$ cat src/rtl/filter_sample_feeder.sv
// filter_sample_feeder: synchronizes switch inputs, samples them at a programmable rate
// and buffers the samples in a first-word-fall-through FIFO with a valid/ready output.
module filter_sample_feeder #(
   parameter int DATA_W      = 8,
   parameter int DIV_W       = 16,
   parameter int FIFO_DEPTH  = 4,
   parameter int SYNC_STAGES = 2
) (
   input  logic                          clk,
   input  logic                          reset,
   input  logic [DATA_W-1:0]             raw_in,
   input  logic                          enable,
   input  logic [DIV_W-1:0]              div_ratio,
   output logic [DATA_W-1:0]             out_data,
   output logic                          out_valid,
   input  logic                          out_ready,
   output logic [$clog2(FIFO_DEPTH):0]   fifo_level,
   output logic                          overflow,
   input  logic                          overflow_clr
);
   localparam int AW = $clog2(FIFO_DEPTH);
   localparam logic [AW:0] FULL = FIFO_DEPTH[AW:0];

   logic [DATA_W-1:0] sync_q [SYNC_STAGES];
   logic [DATA_W-1:0] mem_q [FIFO_DEPTH];
   logic [DIV_W-1:0]  cnt_q, cnt_d, thr;
   logic [AW-1:0]     wr_q, wr_d, rd_q, rd_d;
   logic [AW:0]       level_q, level_d;
   logic              overflow_q, overflow_d;
   logic              strobe, full, push, pop;

   // Threshold compare (>=) lets a shrinking div_ratio take effect without a long wrap.
   always_comb begin
      full       = level_q == FULL;
      thr        = (div_ratio <= DIV_W'(1)) ? '0 : div_ratio - DIV_W'(1);
      strobe     = enable && cnt_q >= thr;
      cnt_d      = (!enable || strobe) ? '0 : cnt_q + DIV_W'(1);
      pop        = out_valid && out_ready;
      push       = strobe && (!full || pop);
      wr_d       = push ? wr_q + AW'(1) : wr_q;
      rd_d       = pop ? rd_q + AW'(1) : rd_q;
      level_d    = level_q + {{AW{1'b0}}, push} - {{AW{1'b0}}, pop};
      overflow_d = (strobe && full && !pop) || (overflow_q && !overflow_clr);
   end

   always_ff @(posedge clk or posedge reset) begin
      if (reset) begin
         for (int i = 0; i < SYNC_STAGES; i++) sync_q[i] <= '0;
         for (int i = 0; i < FIFO_DEPTH; i++) mem_q[i] <= '0;
         cnt_q      <= '0;
         wr_q       <= '0;
         rd_q       <= '0;
         level_q    <= '0;
         overflow_q <= 1'b0;
      end else begin
         sync_q[0] <= raw_in;
         for (int i = 1; i < SYNC_STAGES; i++) sync_q[i] <= sync_q[i-1];
         if (push) mem_q[wr_q] <= sync_q[SYNC_STAGES-1];
         cnt_q      <= cnt_d;
         wr_q       <= wr_d;
         rd_q       <= rd_d;
         level_q    <= level_d;
         overflow_q <= overflow_d;
      end
   end

   assign out_data   = mem_q[rd_q];
   assign out_valid  = level_q != '0;
   assign fifo_level = level_q;
   assign overflow   = overflow_q;
endmodule

$ cat config.mk
export PLATFORM = asap7
export DESIGN_NAME = filter_sample_feeder
export DESIGN_NICKNAME = d
export VERILOG_FILES = /design/src/rtl/filter_sample_feeder.sv
export SDC_FILE = /design/constraint.sdc
export NUM_CORES = 1
export LEC_CHECK = 0
export BUFFER_PORTS_ARGS = -buffer_cell BUFx3_ASAP7_75t_R
export CAP_MARGIN = 20
export CORE_AREA = 3 3 14 16.3
export CORNER = TC
export DETAILED_ROUTE_END_ITERATION = 7
export DIE_AREA = 0 0 17 19.3
export PLACE_DENSITY = 0.69
export SLEW_MARGIN = 10
export SYNTH_ARGS = -nofsm -noshare
export SYNTH_HDL_FRONTEND = slang
export SYNTH_SLANG_ARGS = --single-unit
$ cat constraint.sdc
# times in ps, capacitances in fF
create_clock -name clk -period 930 [get_ports clk]
set_input_delay 93 -clock clk [delete_from_list [all_inputs] [get_ports clk]]
set_output_delay 93 -clock clk [all_outputs]
set_load 1 [all_outputs]
$ cat asap7_excerpts/config.mk
# From asap7/config.mk (excerpt)
# A value set with ?= is a default, which the design's own settings replace.
export DONT_USE_CELLS          = *x1p*_ASAP7* *xp*_ASAP7*
export DONT_USE_CELLS          += SDF* ICG*
export IO_PLACER_H             ?= M4
export IO_PLACER_V             ?= M5
export PLACE_DENSITY ?= 0.60
export MIN_ROUTING_LAYER       ?= M2
export MIN_CLK_ROUTING_LAYER   ?= M4
export MAX_ROUTING_LAYER       ?= M7
$ cat asap7_excerpts/tech.lef
# From asap7/lef/asap7_tech_1x_201209.lef (excerpt)
LAYER M2
  TYPE ROUTING ;
  DIRECTION HORIZONTAL ;
  WIDTH 0.018 ;
  PITCH 0.045 0.036 ;
END M2
LAYER M3
  TYPE ROUTING ;
  DIRECTION VERTICAL ;
  PITCH 0.036 ;
  WIDTH 0.018 ;
END M3
LAYER M4
  TYPE ROUTING ;
  DIRECTION HORIZONTAL ;
  PITCH 0.048 ;
  WIDTH 0.024 ;
END M4
LAYER M5
  TYPE ROUTING ;
  DIRECTION VERTICAL ;
  PITCH 0.048 ;
  WIDTH 0.024 ;
END M5
LAYER M6
  TYPE ROUTING ;
  DIRECTION HORIZONTAL ;
  PITCH 0.064 ;
  WIDTH 0.032 ;
END M6
LAYER M7
  TYPE ROUTING ;
  DIRECTION VERTICAL ;
  PITCH 0.064 ;
  WIDTH 0.032 ;
  TYPE ROUTING ;
  DIRECTION VERTICAL ;
END M7
# From asap7/lef/asap7sc7p5t_28_R_1x_220121a.lef (excerpt)
SITE asap7sc7p5t
  CLASS CORE ;
  SIZE 0.054 BY 0.270 ;
END asap7sc7p5t
$ cat asap7_excerpts/setRC.tcl
# From asap7/setRC.tcl (excerpt)
# Resistance in kohm and capacitance in fF, per um of wire. Final timing uses extracted values instead.
set_layer_rc -layer M2 -resistance 4.62311E-02 -capacitance 1.84542E-01
set_layer_rc -layer M3 -resistance 3.63251E-02 -capacitance 1.53955E-01
set_layer_rc -layer M4 -resistance 2.03083E-02 -capacitance 1.89434E-01
set_layer_rc -layer M5 -resistance 1.93005E-02 -capacitance 1.71593E-01
set_layer_rc -layer M6 -resistance 1.18619E-02 -capacitance 1.76146E-01
set_layer_rc -layer M7 -resistance 1.25311E-02 -capacitance 1.47030E-01
set_wire_rc -signal -resistance 3.23151E-02 -capacitance 1.73323E-01
set_wire_rc -clock -resistance 5.13971E-02 -capacitance 1.44549E-01
$ cat asap7_excerpts/cells.lib
/* An excerpt, not the whole library; the values are those that the flow read. Cells: for some kinds
   of gate, the type with the most instances after synthesis (run 1). Some cells of the worst setup
   path after synthesis (run 1) are included. Some of that path's arcs have their delay table, with
   only the index points near the path's slews and loads. Where several tables fit an arc's edges,
   the slowest sets its delay; tables that set no delay on this path are left out. All files have
   the units and conditions of the first. Everything else is left out. */
/* asap7/lib/NLDM/asap7sc7p5t_AO_RVT_TT_nldm_211120.lib.gz */
library (asap7sc7p5t_AO_RVT_TT_nldm_211120) {
  delay_model : table_lookup;
  capacitive_load_unit (1,ff);
  leakage_power_unit : "1pW";
  time_unit : "1ps";
  voltage_unit : "1V";
  nom_temperature : 25;
  nom_voltage : 0.7;
  operating_conditions (PVT_0P7V_25C) {
    process : 1;
    temperature : 25;
    voltage : 0.7;
  }
  lu_table_template (delay_template_7x7_x1) {
    variable_1 : input_net_transition;
    variable_2 : total_output_net_capacitance;
  }
  cell (AO22x2_ASAP7_75t_R) {
    area : 0.1458;
    pin (Y) {
      direction : output;
      function : "(A1 * A2) + (B1 * B2)";
      timing () {
        related_pin : "A1";
        timing_sense : positive_unate;
        timing_type : combinational;
        when : "(A2 * !B1 * B2)";
        cell_rise (delay_template_7x7_x1) {
          index_1 ("20, 40");
          index_2 ("1.44, 2.88, 5.76");
          values ( \
            "25.7626, 29.5767, 36.1054", \
            "29.9736, 33.8367, 40.3966" \
          );
        }
      }
    }
    pin (A1) {
      direction : input;
      capacitance : 0.510194;
    }
    pin (A2) {
      direction : input;
      capacitance : 0.558678;
    }
    pin (B1) {
      direction : input;
      capacitance : 0.546109;
    }
    pin (B2) {
      direction : input;
      capacitance : 0.584891;
    }
  }
  cell (AOI21x1_ASAP7_75t_R) {
    area : 0.11664;
    leakage_power () {
      value : 126.959;
    }
    pin (Y) {
      direction : output;
      function : "(!A1 * !B) + (!A2 * !B)";
    }
    pin (A1) {
      direction : input;
      capacitance : 1.11252;
    }
    pin (A2) {
      direction : input;
      capacitance : 0.963289;
    }
    pin (B) {
      direction : input;
      capacitance : 1.13437;
    }
  }
}
/* asap7/lib/NLDM/asap7sc7p5t_INVBUF_RVT_TT_nldm_220122.lib.gz */
library (asap7sc7p5t_INVBUF_RVT_TT_nldm_211120) {
  lu_table_template (delay_template_7x7_x1) {
    variable_1 : input_net_transition;
    variable_2 : total_output_net_capacitance;
  }
  cell (BUFx6f_ASAP7_75t_R) {
    area : 0.1458;
    pin (Y) {
      direction : output;
      function : "A";
      timing () {
        related_pin : "A";
        timing_sense : positive_unate;
        timing_type : combinational;
        cell_fall (delay_template_7x7_x1) {
          index_1 ("5, 10");
          index_2 ("5.76, 11.52");
          values ( \
            "18.1043, 21.8641", \
            "19.9362, 23.7036" \
          );
        }
      }
    }
    pin (A) {
      direction : input;
      capacitance : 1.20287;
    }
  }
  cell (INVx1_ASAP7_75t_R) {
    area : 0.04374;
    leakage_power () {
      value : 51.1588;
    }
    pin (Y) {
      direction : output;
      function : "!A";
    }
    pin (A) {
      direction : input;
      capacitance : 0.619928;
    }
  }
}
/* asap7/lib/NLDM/asap7sc7p5t_OA_RVT_TT_nldm_211120.lib.gz */
library (asap7sc7p5t_OA_RVT_TT_nldm_211120) {
  lu_table_template (delay_template_7x7_x1) {
    variable_1 : input_net_transition;
    variable_2 : total_output_net_capacitance;
  }
  cell (OA211x2_ASAP7_75t_R) {
    area : 0.11664;
    pin (Y) {
      direction : output;
      function : "(A1 * B * C) + (A2 * B * C)";
      timing () {
        related_pin : "C";
        timing_sense : positive_unate;
        timing_type : combinational;
        when : "(A1 * A2 * B)";
        cell_fall (delay_template_7x7_x1) {
          index_1 ("20, 40, 80");
          index_2 ("1.44, 2.88");
          values ( \
            "42.104, 46.1781", \
            "49.774, 53.8421", \
            "64.0913, 68.2256" \
          );
        }
      }
    }
    pin (A1) {
      direction : input;
      capacitance : 0.488092;
    }
    pin (A2) {
      direction : input;
      capacitance : 0.516908;
    }
    pin (B) {
      direction : input;
      capacitance : 0.393812;
    }
    pin (C) {
      direction : input;
      capacitance : 0.404454;
    }
  }
}
/* asap7/lib/NLDM/asap7sc7p5t_SEQ_RVT_TT_nldm_220123.lib */
library (asap7sc7p5t_SEQ_RVT_TT_nldm_220123) {
  cell (DFFASRHQNx1_ASAP7_75t_R) {
    area : 0.37908;
    leakage_power () {
      value : 288.555;
    }
    pin (QN) {
      direction : output;
      function : "IQN";
    }
    pin (CLK) {
      direction : input;
      capacitance : 0.462899;
    }
    pin (D) {
      direction : input;
      capacitance : 0.561679;
    }
    pin (RESETN) {
      direction : input;
      capacitance : 0.73979;
    }
    pin (SETN) {
      direction : input;
      capacitance : 1.07945;
    }
    ff (IQN,IQNN) {
      clear : "!SETN";
      clocked_on : "CLK";
      next_state : "!D";
      preset : "!RESETN";
    }
  }
}
/* asap7/lib/NLDM/asap7sc7p5t_SIMPLE_RVT_TT_nldm_211120.lib.gz */
library (asap7sc7p5t_SIMPLE_RVT_TT_nldm_211120) {
  lu_table_template (delay_template_7x7_x1) {
    variable_1 : input_net_transition;
    variable_2 : total_output_net_capacitance;
  }
  cell (AND2x2_ASAP7_75t_R) {
    area : 0.08748;
    pin (Y) {
      direction : output;
      function : "(A * B)";
      timing () {
        related_pin : "B";
        timing_sense : positive_unate;
        timing_type : combinational;
        cell_fall (delay_template_7x7_x1) {
          index_1 ("5, 10");
          index_2 ("1.44, 2.88, 5.76");
          values ( \
            "19.0076, 22.1021, 27.4", \
            "20.6979, 23.8095, 29.1045" \
          );
        }
      }
    }
    pin (A) {
      direction : input;
      capacitance : 0.483326;
    }
    pin (B) {
      direction : input;
      capacitance : 0.526322;
    }
  }
  cell (AND3x1_ASAP7_75t_R) {
    area : 0.08748;
    leakage_power () {
      value : 100.76;
    }
    pin (Y) {
      direction : output;
      function : "(A * B * C)";
    }
    pin (A) {
      direction : input;
      capacitance : 0.589755;
    }
    pin (B) {
      direction : input;
      capacitance : 0.553015;
    }
    pin (C) {
      direction : input;
      capacitance : 0.55229;
    }
  }
  cell (FAx1_ASAP7_75t_R) {
    area : 0.20412;
    pin (CON) {
      direction : output;
      function : "(!A * !B) + (!A * !CI) + (!B * !CI)";
      timing () {
        related_pin : "CI";
        timing_sense : negative_unate;
        timing_type : combinational;
        when : "(!A * B)";
        cell_rise (delay_template_7x7_x1) {
          index_1 ("10, 20");
          index_2 ("0.72, 1.44, 2.88");
          values ( \
            "20.0723, 25.8776, 37.3081", \
            "23.0903, 28.9828, 40.3977" \
          );
        }
      }
    }
    pin (SN) {
      direction : output;
      function : "(A * B * !CI) + (A * !B * CI) + (!A * B * CI) + (!A * !B * !CI)";
    }
    pin (A) {
      direction : input;
      capacitance : 1.82696;
    }
    pin (B) {
      direction : input;
      capacitance : 1.99671;
    }
    pin (CI) {
      direction : input;
      capacitance : 1.49446;
    }
  }
  cell (NAND2x1_ASAP7_75t_R) {
    area : 0.08748;
    leakage_power () {
      value : 91.2355;
    }
    pin (Y) {
      direction : output;
      function : "(!A) + (!B)";
    }
    pin (A) {
      direction : input;
      capacitance : 0.990183;
    }
    pin (B) {
      direction : input;
      capacitance : 0.990331;
    }
  }
  cell (OR4x1_ASAP7_75t_R) {
    area : 0.10206;
    pin (Y) {
      direction : output;
      function : "(A) + (B) + (C) + (D)";
      timing () {
        related_pin : "C";
        timing_sense : positive_unate;
        timing_type : combinational;
        cell_fall (delay_template_7x7_x1) {
          index_1 ("10, 20");
          index_2 ("0.72, 1.44");
          values ( \
            "37.0221, 41.0928", \
            "39.0437, 43.1296" \
          );
        }
      }
    }
    pin (A) {
      direction : input;
      capacitance : 0.596175;
    }
    pin (B) {
      direction : input;
      capacitance : 0.551855;
    }
    pin (C) {
      direction : input;
      capacitance : 0.547777;
    }
    pin (D) {
      direction : input;
      capacitance : 0.567232;
    }
  }
  cell (XNOR2x2_ASAP7_75t_R) {
    area : 0.16038;
    pin (Y) {
      direction : output;
      function : "(A * B) + (!A * !B)";
      timing () {
        related_pin : "B";
        timing_sense : negative_unate;
        timing_type : combinational;
        when : "!A";
        cell_fall (delay_template_7x7_x1) {
          index_1 ("40, 80");
          index_2 ("1.44, 2.88, 5.76");
          values ( \
            "42.1618, 45.8018, 51.7357", \
            "47.7911, 51.4048, 57.3205" \
          );
        }
      }
    }
    pin (A) {
      direction : input;
      capacitance : 0.972655;
    }
    pin (B) {
      direction : input;
      capacitance : 0.940348;
    }
  }
}
Use of the excerpt's cells after synthesis (run 1)
{"lib_cell": "DFFASRHQNx1", "n": 72, "total_area_um2": 27.294}
{"lib_cell": "AND3x1", "n": 51, "total_area_um2": 4.461}
{"lib_cell": "INVx1", "n": 51, "total_area_um2": 2.231}
{"lib_cell": "AOI21x1", "n": 35, "total_area_um2": 4.082}
{"lib_cell": "NAND2x1", "n": 23, "total_area_um2": 2.012}
{"lib_cell": "OA211x2", "n": 14, "total_area_um2": 1.633}
{"lib_cell": "OR4x1", "n": 13, "total_area_um2": 1.327}
{"lib_cell": "XNOR2x2", "n": 12, "total_area_um2": 1.925}
{"lib_cell": "AND2x2", "n": 7, "total_area_um2": 0.612}
{"lib_cell": "BUFx6f", "n": 4, "total_area_um2": 0.583}
{"lib_cell": "FAx1", "n": 1, "total_area_um2": 0.204}
{"lib_cell": "AO22x2", "n": 1, "total_area_um2": 0.146}
{"lib_cell": "other types (27)", "n": 155, "total_area_um2": 16.738}
{"lib_cell": "all cells", "n": 439, "total_area_um2": 63.248}

Cell delays on the worst setup path before layout (run 1)
Ideal clock, no wire load.
{"block": "synth_launch", "path_kind": "input to register", "input_arrival_ps": 93.0}
{"lib_cell": "BUFx6f", "arc": "A to Y", "edge_in_out": "fall to fall", "input_slew_ps": 0.0, "fanout": 9, "output_load_fF": 6.35, "arc_delay_ps": 16.7}
{"lib_cell": "OR4x2", "arc": "A to Y", "edge_in_out": "fall to fall", "input_slew_ps": 11.9, "fanout": 6, "output_load_fF": 4.00, "arc_delay_ps": 49.5}
{"lib_cell": "OR4x2", "arc": "B to Y", "edge_in_out": "fall to fall", "input_slew_ps": 26.5, "fanout": 8, "output_load_fF": 4.13, "arc_delay_ps": 55.8}
{"lib_cell": "OA211x2", "arc": "C to Y", "edge_in_out": "fall to fall", "input_slew_ps": 26.9, "fanout": 1, "output_load_fF": 0.54, "arc_delay_ps": 42.2}
{"lib_cell": "OA33x2", "arc": "A3 to Y", "edge_in_out": "fall to fall", "input_slew_ps": 12.5, "fanout": 2, "output_load_fF": 1.43, "arc_delay_ps": 41.4}
{"lib_cell": "OR4x1", "arc": "C to Y", "edge_in_out": "fall to fall", "input_slew_ps": 16.9, "fanout": 1, "output_load_fF": 0.95, "arc_delay_ps": 39.7}
{"lib_cell": "OAI21x1", "arc": "A2 to Y", "edge_in_out": "fall to rise", "input_slew_ps": 15.7, "fanout": 2, "output_load_fF": 1.32, "arc_delay_ps": 15.6}
{"lib_cell": "AO22x2", "arc": "A1 to Y", "edge_in_out": "rise to rise", "input_slew_ps": 20.3, "fanout": 1, "output_load_fF": 2.34, "arc_delay_ps": 28.2}
{"lib_cell": "BUFx12f", "arc": "A to Y", "edge_in_out": "rise to rise", "input_slew_ps": 16.5, "fanout": 7, "output_load_fF": 9.39, "arc_delay_ps": 20.7}
{"lib_cell": "XOR2x2", "arc": "B to Y", "edge_in_out": "rise to fall", "input_slew_ps": 12.4, "fanout": 1, "output_load_fF": 0.53, "arc_delay_ps": 26.4}
{"lib_cell": "AND2x2", "arc": "B to Y", "edge_in_out": "fall to fall", "input_slew_ps": 8.9, "fanout": 1, "output_load_fF": 1.49, "arc_delay_ps": 20.4}
{"lib_cell": "FAx1", "arc": "CI to CON", "edge_in_out": "fall to rise", "input_slew_ps": 11.0, "fanout": 1, "output_load_fF": 0.94, "arc_delay_ps": 22.2}
{"lib_cell": "XNOR2x2", "arc": "B to Y", "edge_in_out": "rise to fall", "input_slew_ps": 41.5, "fanout": 1, "output_load_fF": 0.84, "arc_delay_ps": 40.8}
{"lib_cell": "XNOR2x2", "arc": "B to Y", "edge_in_out": "fall to rise", "input_slew_ps": 10.4, "fanout": 1, "output_load_fF": 0.56, "arc_delay_ps": 27.8}
{"block": "synth_capture", "arrival_time_ps": 540.4, "required_time_ps": 911.1, "path_slack_ps": 370.7}

==> impl_metrics.yaml, run 1 <==
worst_setup_path:
  path_class: "in2reg"
  r2r_end: "fifo_level[2]"
  cp.arrival_ps: 681
  r2r_start: "cnt_q[10]"
  critPathRequiredTime_ps: 975
  r2r_setup_slack_ps: 376
  setup.worst_path.end_class: "register"
  endpoint: "fifo_level[2]"
  rr_worst_depth: 13
  worstPathMaxFanout: 43
  setup.worst_path.start_class: "input pin"
  cp-startpoint: "div_ratio[7]"
grt:
  grt_start_max_net_pins: 73
  grt_pass1_vias: 3881
  grtUsageTotal_pct: 4.26
  grt_overflow_total: 0
  grt_pass1_wl_mm: 1.85
final_layout:
  antenna_cells: 0
  final_nets: 570
  fillers: 769
  drive_gt1_share_pct: 27.0
  synthToLayoutAreaGrowth_pct: 13.9
routing:
  m2_length_um: 399
  drt_wl_total_mm: 1.13
  drt_iter0_drc: 133
  wl_m4_um: 107
  vias_per_cell: 6.38
  wire_per_inst_um: 1.76
  vias: 4083
  drc: 0
  ant_nets: 0
  dr.pass1.iters: 4
  wl_m3_um: 567
sta:
  worst_pin_slew_ps: 245
  rsz0062_at_grt: "no"
  clock-skew-final_ps: 4.59
  post-route-worst-setup-slack_ps: 294
  finalCriticalPeriod_ps: 636
  setup-violations-final: 0
  fin_crit_sh_pct: 68.4
  fmax_mhz: 1570
  final.setup.tns_ps: 0
  slew_headroom_pct: 23.3
  slew_violations: 0
  hold_violations: 0
synthesis:
  synth_comb_area_leader: "simple AND/OR/NAND/NOR gates"
  synth.distinct_cells: 39
  synth-compound-area-share_pct: 21.0
  seq_area_frac_synth_pct: 43.2
  post_synth_and_or_nand_nor_area_fraction_pct: 23.7
  syn_avg_cell_area_um2: 0.144
  syn_inst: 439
  syn_area_um2: 63.2
  yosys_warnings: 1
  synthXorXnorAreaFrac_pct: 4.08
  synth_area_leaders: "DFFASRHQNx1 43%, AND3x1 7.1%, AOI21x1 6.5%"
  synth_top_area_share_pct: 43.2
  synth_fa_ha_area_share_pct: 0.323
  synth_top_cell_by_area: "DFFASRHQNx1"
  ys_ff_latch: 72
hold_path:
  hold_class: "in2reg"
  min_delay_path_depth: 1
clock_tree:
  clk_latency_ps: 63
  cts_setup_buffers: 0
  clk_pin_slew_ps: 23
  ctsResizeCount: 0
  cts_tree: "built"
  cts_buffers: 9
  root_buffer: "BUFx4"
  h-tree-depth: 3
  cts_buffer_depth: 2
  clock_sinks: 72
  cts_hold_buffers: 0
placed_design:
  dpl_worst_slack_ps: 231
  gp_congestion: 0.533
  dpl.hpwl_um: 883
  io_buffers: 41
power:
  cellLeakagePower_nw: 51.3
  vdd_drop_max_mv: 2.08
  powerDensity_nw_per_um2: 3100
outcome:
  outcome: "completed"
floorplanning:
  start_util_pct: 44.5
  die_x_um: 17
  num_rows: 48
  ios: 42
  die_h_um: 19.3
  die_area_um2: 328
  core_um2: 142
job:
  maxCapViolCount: 0
[registers in the layout, summed over array words and instances, names as in the netlist]
| register | cells |
|---|---|
| rd_q | 2 |
| cnt_q | 16 |
| fifo_level | 3 |
| sync_q | 16 |
| overflow | 1 |
| wr_q | 2 |
| mem_q | 32 |
[cells in the final DEF (no fill, tap or decap), drive strengths merged]
cell type,count
NAND3,2
AO21,26
OR4,16
AND4,1
XNOR2,13
INV,53
DFFASRHQN,72
OA31,5
XOR2,3
AOI21,35
BUF,57
OAI21,3
OR2,14
OA22,2
OR5,2
AND3,52
OA21,16
NOR3,5
NAND2,27
AND2,7
OR3,16
AO22,5
OA33,2
OA211,14
TIEHI,72
AO32,2
OA221,1
AOI211,1
FA,1
NOR2,17
OA222,2
[how the worst min path moves through the flow]
stage	from	end	slack, ps
6_report	raw_in[2]	sync_q[10]	27
5_1_grt	raw_in[2]	sync_q[10]	22
4_1_cts	raw_in[2]	sync_q[10]	25
3_5_place_dp	sync_q[12]	sync_q[4]	47
3_3_place_gp	sync_q[14]	sync_q[6]	47
2_1_floorplan	sync_q[8]	sync_q[0]	47
[power by group]
group	switching [mW]	leakage, nW	internal, mW
clock network	0.0309	1.94	0.0285
registers	0.00557	13.2	0.0778
logic	0.0372	36.1	0.0435
[critical path: stages]
cell and delay [ps]:
BUFx3 16, OR4x1 83, OR4x2 88, OA211x2 54, OA33x2 42, OR4x1 41
OAI21x1 16, AO22x2 24, BUFx3 60, XOR2x2 39, AND2x2 21, FAx1 23
XNOR2x2 41, XNOR2x2 28
[metrics by stage]
stage               instances  utilization, %  power (mW)  hold WS [ps]  cell area [µm²]
finish                    640            50.7       0.223          26.6             72.1
global route              640            50.7       0.234          22.2             72.1
CTS                       640            50.7       0.227          24.8             72.1
detailed placement        625            49.6       0.168          47.2             70.5
global placement          625            49.6       0.167          46.7             70.5
floorplan                 510               -       0.148          46.6             66.4
[synth_stat cells, drive strengths merged]
library cell,n
AND2,7
AND3,52
AND4,1
AO21,26
AO22,5
AO32,2
AOI21,35
AOI211,1
BUF,25
DFFASRHQN,72
FA,1
INV,51
NAND2,27
NAND3,2
NOR2,17
NOR3,5
OA21,16
OA211,14
OA22,2
OA221,1
OA222,2
OA31,5
OA33,2
OAI21,3
OR2,14
OR3,16
OR4,16
OR5,2
TIEHI,1
XNOR2,13
XOR2,3
[cell families after synthesis]
kind of cell / after synthesis
and+or+nand+nor: 159
AOI/OAI and AO/OA: 114
buffers and inverters: 76
DFF: 72
xor gates and xnor gates: 16
adders and majority gates: 1
other: 1
[routing by layer]
layer	up-vias	GRT usage [%]	part of all wire, %
M1	1642	-	-
M6	0	0	0
M4	31	2.02	9.5
M3	153	8.55	50
M5	0	1.65	4.7
M2	2257	8.54	35
M7	-	0	0
[area by class of cell]
| type | instances | area [µm²] | share of cell area (%) |
|---|---|---|---|
| Inverter | 51 | 2.25 | 3.12 |
| Clock buffer | 13 | 1.44 | 2.00 |
| Tap cell | 96 | 2.80 | 3.89 |
| Timing Repair Buffer | 44 | 3.85 | 5.34 |
| Sequential cell | 72 | 27.3 | 37.9 |
| Tie cell | 72 | 3.15 | 4.37 |
| Clock inverter | 2 | 0.160 | 0.223 |
| Multi-Input combinational cell | 290 | 31.1 | 43.2 |
No activity file was read; power rests on OpenSTA's default activity.
==> run 2: changes to the inputs <==
==> constraint.sdc (replaced) <==
# times in ps, capacitances in fF
create_clock -name clk -period 640 [get_ports clk]
set_input_delay 64 -clock clk [delete_from_list [all_inputs] [get_ports clk]]
set_output_delay 64 -clock clk [all_outputs]
set_load 1 [all_outputs]
==> impl_metrics.yaml, run 2 (synthesized netlist as in run 1, its figures left out) <==
outcome:
  outcome: "completed"
clock_tree:
  cts_setup_buffers: 0
  root_buffer: "BUFx4"
  clock_sinks: 72
  cts_tree: "built"
  h-tree-depth: 3
  cts_buffers: 9
  ctsResizeCount: 0
  clk_pin_slew_ps: 25
  cts_buffer_depth: 2
  clk_latency_ps: 63
routing:
  drc: 0
  vias_per_cell: 6.43
  vias: 4189
  ant_nets: 0
  dr.pass1.iters: 3
  drt_wl_total_mm: 1.16
  wire_per_inst_um: 1.78
  drt_iter0_drc: 89
floorplanning:
  die_x_um: 17
  die_area_um2: 328
  start_util_pct: 44.5
  core_um2: 142
  num_rows: 48
  ios: 42
  die_h_um: 19.3
final_layout:
  final_cell_mix: "72 x DFFASRHQNx1, 72 x TIEHIx1, 51 x AND3x1, 50 x INVx1, 46 x BUFx3"
  synthToLayoutAreaGrowth_pct: 15.4
  antenna_cells: 0
  finalInstanceArea_um2: 73.0
  largest_register_ffs: 32
  final_cells: 651
  drive_gt1_share_pct: 28.5
  fillers: 764
  regMostFlops: "mem_q"
  largestRegisters: "mem_q x32, cnt_q x16, sync_q x16"
  final_nets: 580
grt:
  grtUsageTotal_pct: 4.37
  grt_overflow_total: 0
  grt_util_m3_pct: 9.07
  busiest_layer: "M3"
  grt_start_max_net_pins: 73
  grt_pass1_wl_mm: 1.93
  grt_util_m4_pct: 1.93
  gr-usage-m2_pct: 8.90
  grt_pass1_vias: 3989
sta:
  setup-violations-final: 0
  finalCriticalPeriod_ps: 497
  final.setup.tns_ps: 0
  rsz0062_at_grt: "no"
  fmax_mhz: 2010
  post-route-worst-setup-slack_ps: 143
  slew_headroom_pct: 26.6
  worst_pin_slew_ps: 235
  hold_violations: 0
  slew_violations: 0
  fin_crit_sh_pct: 77.6
  clock-skew-final_ps: 4.48
worst_setup_path:
  worstPathMaxFanout: 17
  critPathRequiredTime_ps: 684
  path_class: "in2reg"
  r2r_end: "fifo_level[2]"
  rr_worst_depth: 12
  r2r_setup_slack_ps: 157
  cp.arrival_ps: 541
  r2r_start: "cnt_q[10]"
  setup.worst_path.end_class: "register"
  setup.worst_path.start_class: "input pin"
placed_design:
  placed_area_um2: 70.6
  dpl.hpwl_um: 917
  gp_congestion: 0.547
  dpl_worst_slack_ps: 78.3
  io_buffers: 41
  placed_cells: 627
power:
  clkPwrFrac_pct: 27.8
  switching_share_pct: 34.1
  power.total_uw: 334
  seqPwrFrac_pct: 38.6
  powerDensity_nw_per_um2: 4570
  power.internal_uw: 220
  p_comb_share_pct: 33.6
  cellLeakagePower_nw: 52.5
  vdd_drop_max_mv: 3.20
  p_sw_uw: 114
hold_path:
  hold_end: "sync_q[10]"
  min_delay_path_depth: 2
  min_from: "raw_in[2]"
  hold_class: "in2reg"
job:
  maxCapViolCount: 0
==> run 2: cell count changes in the layout (fill, tap and decap cells not counted) <==
cell / previous run / this run
BUFx10: 1 / 2
BUFx2: 2 / 8
BUFx3: 44 / 46
BUFx8: 1 / 0
INVx3: 1 / 2
INVx4: 1 / 0
INVx5: 0 / 3
==> run 2: power by group through the flow <==
stage          Clock, mW  Combinational, mW  Sequential [mW]
6_report          0.0927              0.112            0.129
5_1_grt           0.0987              0.119            0.130
4_1_cts           0.0947              0.114            0.129
3_5_place_dp           0              0.113            0.133
3_3_place_gp           0              0.112            0.132
2_1_floorplan          0             0.0940            0.121
==> run 2: layout make-up <==
cell class              instances  area (µm²)  area share (%)
multi-input cells             290        31.1            42.6
flip-flops and latches         72        27.3            37.4
repair buffers                 54        4.61            6.31
tie cells                      72        3.15            4.31
well taps                      96        2.80            3.84
inverters                      51        2.25            3.08
clock buffers                  11        1.33            1.82
clock inverters                 5       0.452           0.619
==> run 2: worst max-delay path, stage by stage <==
cell	delay (ps)
BUFx3	21
OR4x2	56
OR4x2	74
OA211x2	54
OA33x2	42
OR4x1	40
OAI21x1	16
AO22x2	29
XOR2x2	28
AND2x2	21
FAx1	23
XNOR2x2	41
XNOR2x2	29
==> run 2: timing repair <==
action                                  CTS  global route
endpoints found under the setup margin    0             0
hold buffers                              8             0
hold endpoints to repair                  8             0
==> run 2: worst max-delay path by stage <==
stage | startpoint | end | slack [ps]
finish | div_ratio[10] | fifo_level[2] | 143
global route | div_ratio[2] | fifo_level[2] | 133
CTS | div_ratio[2] | fifo_level[2] | 147
detailed placement | div_ratio[2] | wr_q[1] | 78
global placement | div_ratio[2] | wr_q[1] | 83
floorplan | div_ratio[8] | fifo_level[2] | 110
==> run 2: metrics by stage <==
stage          hold slack, ps  utilization, %
2_1_floorplan            46.6               -
3_3_place_gp             46.9            49.7
3_5_place_dp             47.2            49.7
4_1_cts                  11.5            51.4
5_1_grt                  9.91            51.4
6_report                 13.8            51.4
==> run 2: layer usage <==
| metal | vias to the layer above | wire, µm |
|---|---|---|
| M1 | 1664 | - |
| M2 | 2311 | 406 |
| M3 | 184 | 609 |
| M4 | 30 | 103 |
| M5 | 0 | 41 |
| M6 | 0 | 0 |
| M7 | - | 0 |
==> run 3: changes to the inputs <==
--- a/config.mk
+++ b/config.mk
@@ -11,7 +11,7 @@
 export CORNER = TC
 export DETAILED_ROUTE_END_ITERATION = 7
 export DIE_AREA = 0 0 17 19.3
-export PLACE_DENSITY = 0.69
+export PLACE_DENSITY = 0.71
 export SLEW_MARGIN = 10
 export SYNTH_ARGS = -nofsm -noshare
 export SYNTH_HDL_FRONTEND = slang
==> constraint.sdc (replaced) <==
# times in ps, capacitances in fF
create_clock -name clk -period 440 [get_ports clk]
set_input_delay 44 -clock clk [delete_from_list [all_inputs] [get_ports clk]]
set_output_delay 44 -clock clk [all_outputs]
set_load 1 [all_outputs]
==> impl_metrics.yaml, run 3 (synthesized netlist as in run 1, its figures left out) <==
routing:
  dr.pass1.iters: 3
  drc: 0
  ant_nets: 0
  wire_per_inst_um: 1.69
  vias: 4442
  drt_iter0_drc: 83
  drt_wl_total_mm: 1.19
  vias_per_cell: 6.34
hold_path:
  hold_end: "sync_q[12]"
  min_from: "raw_in[4]"
  hold_class: "in2reg"
  min_delay_path_depth: 3
grt:
  grt_pass1_vias: 4183
  grt_overflow_total: 0
  grt_start_max_net_pins: 44
  grtUsageTotal_pct: 4.42
  grt_pass1_wl_mm: 1.94
clock_tree:
  cts_tree: "built"
  clk_latency_ps: 64
  cts_buffers: 9
  h-tree-depth: 3
  root_buffer: "BUFx4"
  cts_buffer_depth: 2
  cts_setup_buffers: 0
  clk_pin_slew_ps: 25
  clock_sinks: 72
outcome:
  outcome: "finished with violations"
  violations: "setup timing"
final_layout:
  synthToLayoutAreaGrowth_pct: 23.2
  finalInstanceArea_um2: 77.9
  drive_gt1_share_pct: 34.4
  largestRegisters: "mem_q x32, cnt_q x16, sync_q x16"
  utilization_pct: 54.8
  final_cell_mix: "82 x BUFx3, 72 x DFFASRHQNx1, 72 x TIEHIx1, 51 x AND3x1, 50 x INVx1"
  regMostFlops: "mem_q"
  largest_register_ffs: 32
  final_nets: 630
  antenna_cells: 0
  layout_commonest_cell: "BUFx3"
floorplanning:
  core_um2: 142
  die_x_um: 17
  ios: 42
  num_rows: 48
  start_util_pct: 44.5
  die_h_um: 19.3
  die_area_um2: 328
power:
  cellLeakagePower_nw: 60.5
  powerDensity_nw_per_um2: 6300
  vdd_drop_max_mv: 4.40
worst_setup_path:
  worstPathMaxFanout: 2
  critPathRequiredTime_ps: 487
  cp.arrival_ps: 498
  r2r_start: "cnt_q[10]"
  setup.worst_path.end_class: "register"
  rr_worst_depth: 12
  setup.worst_path.start_class: "register"
  r2r_setup_slack_ps: -11
  path_class: "reg2reg"
  r2r_end: "fifo_level[2]"
  cp-startpoint: "cnt_q[10]"
sta:
  hold_violations: 0
  slew_headroom_pct: 41.4
  worst_pin_slew_ps: 187
  fmax_mhz: 2220
  fin_crit_sh_pct: 102
  post-route-worst-setup-slack_ps: -10.9
  setup-violations-final: 1
  slew_violations: 0
  clock-skew-final_ps: 3.65
  rsz0062_at_grt: "yes"
  finalCriticalPeriod_ps: 451
placed_design:
  dpl.hpwl_um: 939
  gp_congestion: 0.521
  io_buffers: 41
  placed_area_um2: 74.6
job:
  maxCapViolCount: 0
[run 3: cell count changes in the layout (fill, tap and decap cells not counted), sizes merged]
cell	change
CKINVDC	+1
BUF	+49
[run 3: worst max path at each step]
stage	endpoint	cells after the start
3_3_place_gp	fifo_level[2]	14
2_1_floorplan	fifo_level[2]	14
4_1_cts	fifo_level[2]	12
6_report	fifo_level[2]	12
5_1_grt	fifo_level[2]	12
3_5_place_dp	fifo_level[2]	14
[run 3: report_power, final]
group	switching (mW)	leakage (nW)	internal, mW
registers	0.0116	13.2	0.164
logic	0.0821	45.1	0.0990
clock network	0.0793	2.14	0.0547
total	0.173	60.5	0.318
[run 3: routing by layer]
layer	track usage, %	vias to the layer above	wire [µm]
M4	1.86	30	99
M2	8.84	2484	422
M7	0	-	0
M6	0	0	0
M5	1.49	0	41
M3	9.23	165	624
M1	-	1763	-
[run 3: repair_timing]
action	in CTS	in global routing
endpoints found under the setup margin	1	18
pin swaps	0	0
hold buffers	17	0
gates resized for setup	0	2
endpoints found under the hold margin	9	0
[run 3: final cells by class]
class | count | area (µm²)
sequential | 72 | 27.3
fill | 781 | 64.2
multi-input combinational | 290 | 31.3
timing repair buffer | 104 | 9.20
inverter | 51 | 2.25
tie | 72 | 3.15
tap | 96 | 2.80
clock inverter | 6 | 0.816
clock buffer | 10 | 1.12
[run 3: worst max-delay path, stage by stage (launching register included)]
cell         delay, ps
DFFASRHQNx1         66
XNOR2x2             39
OR3x1               28
OA211x2             37
OA33x2              39
OR4x1               41
OAI21x1             18
AO22x2              28
XOR2x2              28
AND2x4              19
FAx1                22
XNOR2x2             41
XNOR2x2             28
[run 3: through the flow]
| stage | total power [mW] | hold WS (ps) | setup TNS (ps) | worst slack, ps | std cells |
|---|---|---|---|---|---|
| floorplan | 0.314 | 33.6 | -97.2 | -66.1 | 510 |
| global placement | 0.360 | 46.7 | -498 | -35.3 | 668 |
| detailed placement | 0.363 | 46.9 | -758 | -40.1 | 668 |
| CTS | 0.497 | 8.26 | -11.0 | -11.0 | 701 |
| global route | 0.512 | 5.97 | -21.6 | -21.6 | 701 |
| finish | 0.491 | 10.9 | -10.9 | -10.9 | 701 |
